==> src/rtl/matrix_fetch_pkg.sv <==
// Shared types and constants for the matrix row fetch path (BRAM wrapper,
// fetch controller and downstream matrix buffer).
package matrix_fetch_pkg;

   typedef enum logic [2:0] {
      IDLE,
      ISSUE,
      WAIT_DATA,
      PRESENT,
      DONE
   } fetch_state_e;

   localparam int ROW_IDX_W   = 4;
   localparam int MF_NUM_ROWS = 8;
   localparam int MF_DATA_W   = 64;

endpackage

==> src/rtl/matrix_fetch_ctrl.sv <==
// Fetches NUM_ROWS consecutive matrix rows over Avalon-MM, one read in flight,
// and streams each row out on a valid/ready port. Optional watchdog: FETCH_TIMEOUT_EN.
module matrix_fetch_ctrl
   import matrix_fetch_pkg::*;
#(
   parameter int                NUM_ROWS    = MF_NUM_ROWS,
   parameter int                DATA_W      = MF_DATA_W,
   parameter int                ADDR_W      = 32,
   parameter logic [ADDR_W-1:0] BASE_ADDR   = '0,
   parameter int                TIMEOUT_CYC = 64
) (
   input  logic                 clk,
   input  logic                 reset_n,
   input  logic                 start,
   output logic                 busy,
   output logic                 done,
   output logic                 error,
   output logic [ADDR_W-1:0]    avm_address,
   output logic                 avm_read,
   input  logic [DATA_W-1:0]    avm_readdata,
   input  logic                 avm_readdatavalid,
   input  logic                 avm_waitrequest,
   output logic [DATA_W-1:0]    row_data,
   output logic [ROW_IDX_W-1:0] row_idx,
   output logic                 row_valid,
   input  logic                 row_ready
);

   if (NUM_ROWS < 1 || NUM_ROWS > 16 || TIMEOUT_CYC < 1) begin : g_bad_param
      $error("matrix_fetch_ctrl: NUM_ROWS must be 1..16 and TIMEOUT_CYC >= 1");
   end

   fetch_state_e          state_q, state_d;
   logic [ROW_IDX_W-1:0]  row_q, row_d;
   logic                  busy_q, busy_d;
   logic                  done_q, done_d;
   logic [ADDR_W-1:0]     avm_address_q, avm_address_d;
   logic                  avm_read_q, avm_read_d;
   logic [DATA_W-1:0]     row_data_q, row_data_d;
   logic [ROW_IDX_W-1:0]  row_idx_q, row_idx_d;
   logic                  row_valid_q, row_valid_d;

`ifdef FETCH_TIMEOUT_EN
   localparam int TMO_W = $clog2(TIMEOUT_CYC + 1);
   logic [TMO_W-1:0] tmo_q, tmo_d;
   logic             error_q, error_d;
`endif

   always_comb begin
      state_d       = state_q;
      row_d         = row_q;
      busy_d        = busy_q;
      done_d        = 1'b0;
      avm_address_d = avm_address_q;
      avm_read_d    = 1'b0;
      row_data_d    = row_data_q;
      row_idx_d     = row_idx_q;
      row_valid_d   = row_valid_q;
`ifdef FETCH_TIMEOUT_EN
      tmo_d         = tmo_q;
      error_d       = error_q;
`endif
      case (state_q)
         IDLE: begin
            if (start) begin
               busy_d  = 1'b1;
               row_d   = '0;
               state_d = ISSUE;
`ifdef FETCH_TIMEOUT_EN
               error_d = 1'b0;
`endif
            end
         end
         ISSUE: begin
            // Leaving ISSUE in the same cycle the request is launched keeps
            // the read strobe to a single cycle whatever waitrequest does next.
            if (!avm_waitrequest) begin
               avm_read_d    = 1'b1;
               avm_address_d = BASE_ADDR + ADDR_W'(row_q);
               state_d       = WAIT_DATA;
`ifdef FETCH_TIMEOUT_EN
               tmo_d         = '0;
`endif
            end
         end
         WAIT_DATA: begin
            if (avm_readdatavalid) begin
               row_data_d  = avm_readdata;
               row_idx_d   = row_q;
               row_valid_d = 1'b1;
               state_d     = PRESENT;
            end
`ifdef FETCH_TIMEOUT_EN
            else if (tmo_q == TMO_W'(TIMEOUT_CYC - 1)) begin
               error_d = 1'b1;
               state_d = DONE;
            end else begin
               tmo_d = tmo_q + 1'b1;
            end
`endif
         end
         PRESENT: begin
            if (row_ready) begin
               row_valid_d = 1'b0;
               if (row_q == ROW_IDX_W'(NUM_ROWS - 1)) begin
                  state_d = DONE;
               end else begin
                  row_d   = row_q + 1'b1;
                  state_d = ISSUE;
               end
            end
         end
         DONE: begin
            done_d  = 1'b1;
            busy_d  = 1'b0;
            state_d = IDLE;
         end
         default: state_d = IDLE;
      endcase
   end

   always_ff @(posedge clk or negedge reset_n) begin
      if (!reset_n) begin
         state_q       <= IDLE;
         row_q         <= '0;
         busy_q        <= 1'b0;
         done_q        <= 1'b0;
         avm_address_q <= '0;
         avm_read_q    <= 1'b0;
         row_data_q    <= '0;
         row_idx_q     <= '0;
         row_valid_q   <= 1'b0;
`ifdef FETCH_TIMEOUT_EN
         tmo_q         <= '0;
         error_q       <= 1'b0;
`endif
      end else begin
         state_q       <= state_d;
         row_q         <= row_d;
         busy_q        <= busy_d;
         done_q        <= done_d;
         avm_address_q <= avm_address_d;
         avm_read_q    <= avm_read_d;
         row_data_q    <= row_data_d;
         row_idx_q     <= row_idx_d;
         row_valid_q   <= row_valid_d;
`ifdef FETCH_TIMEOUT_EN
         tmo_q         <= tmo_d;
         error_q       <= error_d;
`endif
      end
   end

   assign busy        = busy_q;
   assign done        = done_q;
   assign avm_address = avm_address_q;
   assign avm_read    = avm_read_q;
   assign row_data    = row_data_q;
   assign row_idx     = row_idx_q;
   assign row_valid   = row_valid_q;
`ifdef FETCH_TIMEOUT_EN
   assign error       = error_q;
`else
   assign error       = 1'b0;
`endif

endmodule

==> config.mk <==
export PLATFORM = asap7
export DESIGN_NAME = matrix_fetch_ctrl
export DESIGN_NICKNAME = d
export VERILOG_FILES = /design/src/rtl/matrix_fetch_pkg.sv /design/src/rtl/matrix_fetch_ctrl.sv
export SDC_FILE = /design/constraint.sdc
export NUM_CORES = 1
export LEC_CHECK = 0
export BUFFER_PORTS_ARGS = -buffer_cell BUFx2_ASAP7_75t_R
export CAP_MARGIN = 0
export CORE_ASPECT_RATIO = 1.25
export CORE_MARGIN = 1
export CORE_UTILIZATION = 23
export CORNER = WC
export DETAILED_ROUTE_END_ITERATION = 8
export PLACE_DENSITY = 0.44
export SYNTH_ARGS = -nofsm -noshare
export SYNTH_HDL_FRONTEND = slang
export SYNTH_SLANG_ARGS = --single-unit
export TNS_END_PERCENT = 20
==> constraint.sdc <==
# times in ps, capacitances in fF
create_clock -name clk -period 320 [get_ports clk]
set_input_delay 32 -clock clk [delete_from_list [all_inputs] [get_ports clk]]
set_output_delay 32 -clock clk [all_outputs]
set_load 10 [all_outputs]
==> impl_metrics.ini, run 1 <==
[cts]
numCtsBuffers = 9
htree_levels = 3
cts_tree = built
clkTransAtPathRegs_ps = 38
clock_sinks = 83
cts_buffer_depth = 2
clock-root-buffer = BUFx4
clk_latency_ps = 96

[cells_and_area]
multi_input_area_um2 = 17.5
final_cell_mix = 234 x BUFx2, 83 x INVx1, 83 x DFFASRHQNx1, 83 x TIEHIx1, 62 x AND2x2
fin_area_um2 = 84.4
layout-drive-gt1-share_pct = 49.8
layout.nets = 806
seq_area_um2 = 31.5
mostFrequentLayoutCell = BUFx2
fill_cells = 1223
syn2layout_area_growth_pct = 48.6
finish.utilization_pct = 34.9
diodes = 0

[drt]
vias = 4471
wl_m2_um = 545
wl_um = 1420
dr_wl_m3_um = 668
dr.pass1.iters = 3
avgRoutedWirePerCell_um = 1.63
drt-initial-drc-count = 89
ant_nets = 0
drc = 0
viasPerCell = 5.14
wl_m4_um = 99

[setup_path]
critPathCaptureType = register
critPathMaxStageDelay_ps = 115
worst_r2r_path_depth = 6
critical_path.slowest_cell = DFFASRHQNx1
arrival_ps = 428
crit_family = buffers and inverters
r2r_start = state_q[1]
rr_endpoint = row_idx[1]
crit_chain = INVx2 > AND4x2 > BUFx12f > BUFx12f > BUFx6f > OA21x2
critPathBufInv = 4
cp_max_fo = 8
cp_common_cell = BUFx12f
cp-start-kind = register
worstPathRequired_ps = 385
rrSetupSlack_ps = -43
critPathKind = register to register

[place]
portBuffers = 145
placed_area_um2 = 75.0
place_congestion = 0.529
place_hpwl_um = 1030
pre_cts_ws_ps = -35.0

[sta]
hold_viol = 0
fin_crit_sh_pct = 113
fin_tns_setup_ps = -2636
min_period_ps = 363
worst_pin_slew_ps = 218
maxSlewViolCount = 0
setup_violations = 79
timing.fmax_ghz = 2.75
slew_headroom_pct = 31.7
rsz0062_at_grt = yes
holdWs_ps = 12.8
finClkSkew_ps = 8.91
worst_slack_ps = -43.1

[pwr]
p_per_area_mw_per_mm2 = 17600
power.static_leakage_nw = 943
peakVddDrop_v = 0.00282

[floorplan]
io_pins = 175
die_w_um = 16.1
core-area_um2 = 242
dieArea_um2 = 314
rows = 64
start_util_pct = 23.5
die_y_um = 19.6

[worst_hold_path]
hold_class = input pin to register
holdPathEnd = row_data[39]
min_from = avm_readdata[39]
whs_path_depth = 4

[global_route]
grt_max_degree = 37
grt_pass1_vias = 4450
grt_pass1_wl_um = 2180
grt.total_usage_pct = 5.40
grt-ovfl-total = 0

[yosys]
syn_avg_cell_area_um2 = 0.140
synth-main-ff-cell = DFFASRHQNx1
syn_inst = 407
synth-seq-cells = 83
ys_async_sr_fraction_pct = 100
synth_cell_type_count = 28
synth_area_um2 = 56.8
ys_warn_count = 1
ys_seq_area_share_pct = 55.3

[status]
violations = negative setup slack
status = finished with violations

[flow_run]
drv_cap = 0
state kept, by name, indices dropped and copies added (netlist names):
register,cells
row_valid,1
busy,1
row_data,64
row_q,4
avm_address,4
done,1
row_idx,4
state_q,3
avm_read,1
tightest hold or removal path, cell delays in order:
cell and delay (ps):
BUFx2 23, BUFx2 26, AND2x2 28, AO21x1 26
worst max-delay path by stage:
| stage | from | to | cells past startpoint |
|---|---|---|---|
| 2_1_floorplan | state_q[1] | row_q[1] | 6 |
| 3_3_place_gp | state_q[1] | row_data[19] | 5 |
| 3_5_place_dp | state_q[1] | row_data[26] | 5 |
| 4_1_cts | state_q[1] | row_idx[2] | 5 |
| 5_1_grt | state_q[1] | row_idx[0] | 6 |
| 6_report | state_q[1] | row_idx[1] | 6 |
report_power, final:
part           switching [mW]  leakage [nW]  total (mW)  internal (mW)
clock network          0.0760          32.8       0.159         0.0833
logic                   0.613           722       0.911          0.297
registers              0.0322           188       0.412          0.380
total                   0.721           943        1.48          0.760
metrics by stage:
step           power, mW  cells
3_5_place_dp        1.30    773
3_3_place_gp        1.29    773
4_1_cts             1.47    860
6_report            1.48    869
2_1_floorplan       1.12    517
5_1_grt             1.54    869
routing by layer:
| layer | global-route usage, % | share of wire, % |
|---|---|---|
| M5 | 3.19 | 7.5 |
| M6 | 0 | 0 |
| M7 | 0 | 0 |
| M4 | 1.61 | 7.0 |
| M3 | 10.4 | 47 |
| M2 | 11.4 | 38 |
synthesized netlist by cell type, types with 2 or more instances:
cell,n,area [µm²]
DFFASRHQNx1,83,31.5
INVx1,83,3.63
AND2x2,67,5.86
AO21x1,61,5.34
BUFx2,38,2.77
OA21x2,15,1.53
NAND2x1,11,0.962
BUFx6f,8,1.17
AO21x2,5,0.510
OR3x1,5,0.437
AND4x1,4,0.408
BUFx3,4,0.350
OR2x2,4,0.350
OAI21x1,3,0.350
AND3x1,2,0.175
NOR2x1,2,0.175
repair_timing:
item	CTS	global route
hold buffers	71	0
resized for setup	2	29
cloned	0	7
pin swaps	3	4
endpoints found under the setup margin	79	121
hold endpoints to repair	98	0
setup buffers	0	2
cells by family (layout without fill, tap and decap cells):
kind of cell           after synthesis  after routing  share of synthesized area (%)
buffers and inverters              135            359                           14.2
other                                2            112                          0.154
AOI/OAI and AO/OA                   88             88                           14.6
and+or+nand+nor                     99             99                           15.6
DFF                                 83             83                           55.3
final cells by class:
cell class,count,area share (%)
Clock buffer,16,2.24
Tap cell,128,4.42
Tie cell,112,5.80
Multi-Input combinational cell,187,20.7
Inverter,84,4.37
Sequential cell,83,37.3
Timing Repair Buffer,259,25.2
No activity file was read; power rests on OpenSTA's default activity.
==> inputs of run 2 (changes only) <==
--- a/config.mk
+++ b/config.mk
@@ -12,6 +12,7 @@
 export CORE_UTILIZATION = 23
 export CORNER = WC
 export DETAILED_ROUTE_END_ITERATION = 8
+export GPL_TIMING_DRIVEN = 0
 export PLACE_DENSITY = 0.44
 export SYNTH_ARGS = -nofsm -noshare
 export SYNTH_HDL_FRONTEND = slang
==> impl_metrics.ini, run 2 (synthesis gave the netlist of run 1 again) <==
[status]
status = finished with violations
violations = negative setup slack

[drt]
ant_nets = 0
viasPerCell = 5.12
vias = 4565
avgRoutedWirePerCell_um = 1.63
drt-initial-drc-count = 94
wl_m2_um = 558
dr_wl_m3_um = 680
drc = 0
wl_um = 1450
dr.pass1.iters = 2
wl_m4_um = 109

[worst_hold_path]
holdPathEnd = row_data[19]
whs_path_depth = 4
min_from = avm_readdata[19]
hold_class = input pin to register

[floorplan]
core-area_um2 = 242
start_util_pct = 23.5
rows = 64
dieArea_um2 = 314
io_pins = 175
die_y_um = 19.6
die_w_um = 16.1

[sta]
rsz0062_at_grt = yes
setup_violations = 78
holdWs_ps = 13.6
maxSlewViolCount = 0
hold_viol = 0
worst_pin_slew_ps = 85.3
fin_crit_sh_pct = 116
slew_headroom_pct = 73.3
min_period_ps = 371
timing.fmax_ghz = 2.70
finClkSkew_ps = 6.23
worst_slack_ps = -50.9

[cells_and_area]
multi_input_area_um2 = 18.1
final_cell_mix = 225 x BUFx2, 83 x DFFASRHQNx1, 83 x TIEHIx1
syn2layout_area_growth_pct = 53.9
diodes = 0
final_cells = 891
mostFrequentLayoutCell = BUFx2
fill_cells = 1250
layout.nets = 828
layout-drive-gt1-share_pct = 51.5
largest_register_ffs = 64
seq_area_um2 = 31.5

[global_route]
grt.total_usage_pct = 5.73
grt-ovfl-total = 0
grt_max_degree = 38
grt_pass1_wl_um = 2290
grt_pass1_vias = 4508

[pwr]
power.static_leakage_nw = 1040
peakVddDrop_v = 0.00283
p_per_area_mw_per_mm2 = 17300

[cts]
clock_sinks = 83
numCtsBuffers = 9
htree_levels = 3
cts_buffer_depth = 2
clk_latency_ps = 93
clkTransAtPathRegs_ps = 38
cts_tree = built
clock-root-buffer = BUFx4

[place]
place_congestion = 0.524
place_hpwl_um = 1060
portBuffers = 145
post-place-cells = 792

[setup_path]
r2r_start = state_q[2]
worstPathRequired_ps = 385
cp_max_fo = 10
critPathKind = register to register
rrSetupSlack_ps = -51
rr_endpoint = row_q[2]
arrival_ps = 436
critPathCaptureType = register
worst_r2r_path_depth = 6
cp-start-kind = register

[flow_run]
drv_cap = 0
run 2: what timing repair did:
item / 4_1_cts / 5_1_grt
setup buffers: 4 / 4
hold buffers: 71 / 0
resized for setup: 30 / 54
gates cloned: 2 / 2
pin swaps: 1 / 2
endpoints found under the hold margin: 150 / 0
setup endpoints to repair: 78 / 108
run 2: worst max path at each step:
stage	start	cells past startpoint	slack [ps]	end
final	state_q[2]	6	-51	row_q[2]
after global routing	state_q[1]	7	-62	row_data[62]
after CTS	state_q[1]	7	-55	row_data[62]
after detailed placement	state_q[0]	6	-72	row_data[47]
after global placement	state_q[0]	6	-67	row_data[46]
after floorplan	state_q[1]	6	-25	row_q[1]
run 2: power by group:
part           leakage, nW  internal (mW)  switching (mW)
Sequential             188          0.379          0.0285
Combinational          821          0.320           0.623
Clock                 32.8         0.0834          0.0776
run 2: metal layers:
layer	GRT usage (%)	vias up	share of wire, %
M7	0	-	0
M6	0	0	0
M5	2.93	0	7.4
M4	1.96	110	7.5
M3	11.1	262	47
M2	12.2	2403	38
M1	-	1790	-
run 2: critical path, cell delays in order (launching register included):
cell,delay [ps]
DFFASRHQNx1,111
BUFx3,52
INVx1,32
OR3x1,43
OA21x2,47
AO21x1,27
OA21x2,30
run 2: final cells by class:
class	count	area share, %
tap	128	4.27
timing repair buffer	230	20.7
buffer	51	6.36
inverter	84	4.30
tie	112	5.60
clock buffer	16	2.17
multi-input combinational	187	20.7
sequential	83	36.0
run 2: stage by stage:
stage	power, mW	setup WS (ps)	TNS (ps)	instance area [µm²]	util, %
6_report	1.51	-50.9	-3238	87.5	36.2
5_1_grt	1.57	-61.9	-4258	87.5	36.2
4_1_cts	1.49	-55.1	-3354	85.3	35.3
3_5_place_dp	1.29	-72.0	-4325	76.8	31.8
3_3_place_gp	1.29	-67.5	-4164	76.1	31.5
2_1_floorplan	1.12	-25.4	-1663	61.8	-
==> inputs of run 3 (changes only) <==
--- a/config.mk
+++ b/config.mk
@@ -13,7 +13,7 @@
 export CORNER = WC
 export DETAILED_ROUTE_END_ITERATION = 8
 export GPL_TIMING_DRIVEN = 0
-export PLACE_DENSITY = 0.44
+export PLACE_DENSITY = 0.42
 export SYNTH_ARGS = -nofsm -noshare
 export SYNTH_HDL_FRONTEND = slang
 export SYNTH_SLANG_ARGS = --single-unit
==> constraint.sdc (replaced) <==
# times in ps, capacitances in fF
create_clock -name clk -period 390 [get_ports clk]
set_input_delay 39 -clock clk [delete_from_list [all_inputs] [get_ports clk]]
set_output_delay 39 -clock clk [all_outputs]
set_load 10 [all_outputs]
==> impl_metrics.ini, run 3 (synthesis gave the netlist of run 1 again) <==
[place]
place_congestion = 0.529
portBuffers = 145
placed_area_um2 = 76.6
post-place-cells = 792
place_hpwl_um = 1070

[cts]
cts_tree = built
cts_buffer_depth = 2
clock-root-buffer = BUFx4
clock_sinks = 83
clkTransAtPathRegs_ps = 39
htree_levels = 3
clk_latency_ps = 95
numCtsBuffers = 9

[cells_and_area]
final_cells = 885
largest_register_ffs = 64
fin_area_um2 = 84.2
fill_cells = 1265
layout.nets = 822
syn2layout_area_growth_pct = 48.1
layout-drive-gt1-share_pct = 50.9
final_cell_mix = 254 x BUFx2, 83 x INVx1, 83 x DFFASRHQNx1, 83 x TIEHIx1, 67 x AND2x2
diodes = 0
mostFrequentLayoutCell = BUFx2

[pwr]
power.static_leakage_nw = 922
power_mw = 1.19
peakVddDrop_v = 0.00237
p_per_area_mw_per_mm2 = 14100

[global_route]
grt_max_degree = 39
grt.total_usage_pct = 5.52
grt-ovfl-total = 0
grt_pass1_wl_um = 2220
grt_pass1_vias = 4490

[setup_path]
critPathKind = register to register
critPathCaptureType = register
arrival_ps = 444
cp-start-kind = register
worstPathRequired_ps = 456
cp_max_fo = 10

[sta]
holdWs_ps = 15.3
slew_headroom_pct = 73.1
rsz0062_at_grt = yes
hold_viol = 0
maxSlewViolCount = 0
finClkSkew_ps = 7.17
fin_tns_setup_ps = 0
min_period_ps = 379
timing.fmax_ghz = 2.64
setup_violations = 0
worst_pin_slew_ps = 86.2
fin_crit_sh_pct = 97.1

[drt]
dr.pass1.iters = 2
avgRoutedWirePerCell_um = 1.61
drt-initial-drc-count = 74
wl_um = 1430
viasPerCell = 5.07
ant_nets = 0
drc = 0
vias = 4486

[flow_run]
drv_cap = 0

[floorplan]
core-area_um2 = 242
start_util_pct = 23.5
dieArea_um2 = 314
die_w_um = 16.1
rows = 64
die_y_um = 19.6
io_pins = 175

[worst_hold_path]
hold_class = input pin to asynchronous set/reset pin

[status]
status = finished clean
[run 3: changes by cell type in the layout (fill, tap and decap cells not counted), moves of 5 or more]
cell and change:
BUFx4f -5, BUFx2 +29, BUFx3 -25, AND2x4 -14
AND2x2 +14, BUFx12f -6
[run 3: area by class of cell]
cell class | instances | area (µm²) | area share, %
clock buffers | 13 | 1.47 | 1.75
tie cells | 112 | 4.90 | 5.82
multi-input cells | 187 | 17.2 | 20.4
well taps | 128 | 3.73 | 4.43
repair buffers | 224 | 16.9 | 20.0
flip-flops and latches | 83 | 31.5 | 37.4
clock inverters | 3 | 0.233 | 0.277
plain buffers | 51 | 4.64 | 5.51
inverters | 84 | 3.69 | 4.38
[run 3: worst paths after layout]
| check | startpoint | end | slack [ps] | depth (start not counted) |
|---|---|---|---|---|
| max in group asynchronous | reset_n | row_data[55] | 289 | 5 |
| worst max register to register | state_q[1] | row_data[37] | 11 | 7 |
| worst max-delay path | state_q[1] | row_data[37] | 11 | 7 |
| min in group clk | avm_readdata[17] | row_data[17] | 19 | 4 |
| worst min-delay path | reset_n | row_data[26] | 15 | 4 |
| worst min register to register | row_data[8] | row_data[8] | 102 | 2 |
[run 3: per-stage QoR]
step	worst slack, ps	utilization, %
CTS	-1.83	34.5
global route	-0.271	34.8
finish	11.4	34.8
global placement	4.00	31.4
detailed placement	5.33	31.7
floorplan	41.3	-
[run 3: repair_timing]
item                                   4_1_cts  5_1_grt
resized for setup                            1        9
hold buffers                                70        0
endpoints found under the hold margin      111        0
setup endpoints to repair                   10       55
setup buffers                                0        6
cloned                                       0        1
[run 3: critical path: stages (launching register included)]
cell         delay [ps]
DFFASRHQNx1          99
BUFx6f               38
INVx2                17
AND4x2               62
BUFx6f               38
BUFx6f               36
AND2x2               32
AO21x1               23
[run 3: power by group]
part           internal (mW)  switching, mW  total (mW)  leakage, nW
Sequential             0.311         0.0234       0.335          188
Combinational          0.231          0.502       0.734          705
Clock                 0.0558         0.0664       0.122         28.8
[run 3: routing by layer]
| layer | vias to the layer above | global-route usage [%] | routed length [µm] |
|---|---|---|---|
| M1 | 1778 | - | - |
| M2 | 2353 | 12.1 | 573 |
| M3 | 253 | 10.5 | 640 |
| M4 | 102 | 2.25 | 117 |
| M5 | 0 | 2.35 | 93 |
| M6 | 0 | 0 | 0 |
| M7 | - | 0 | 0 |
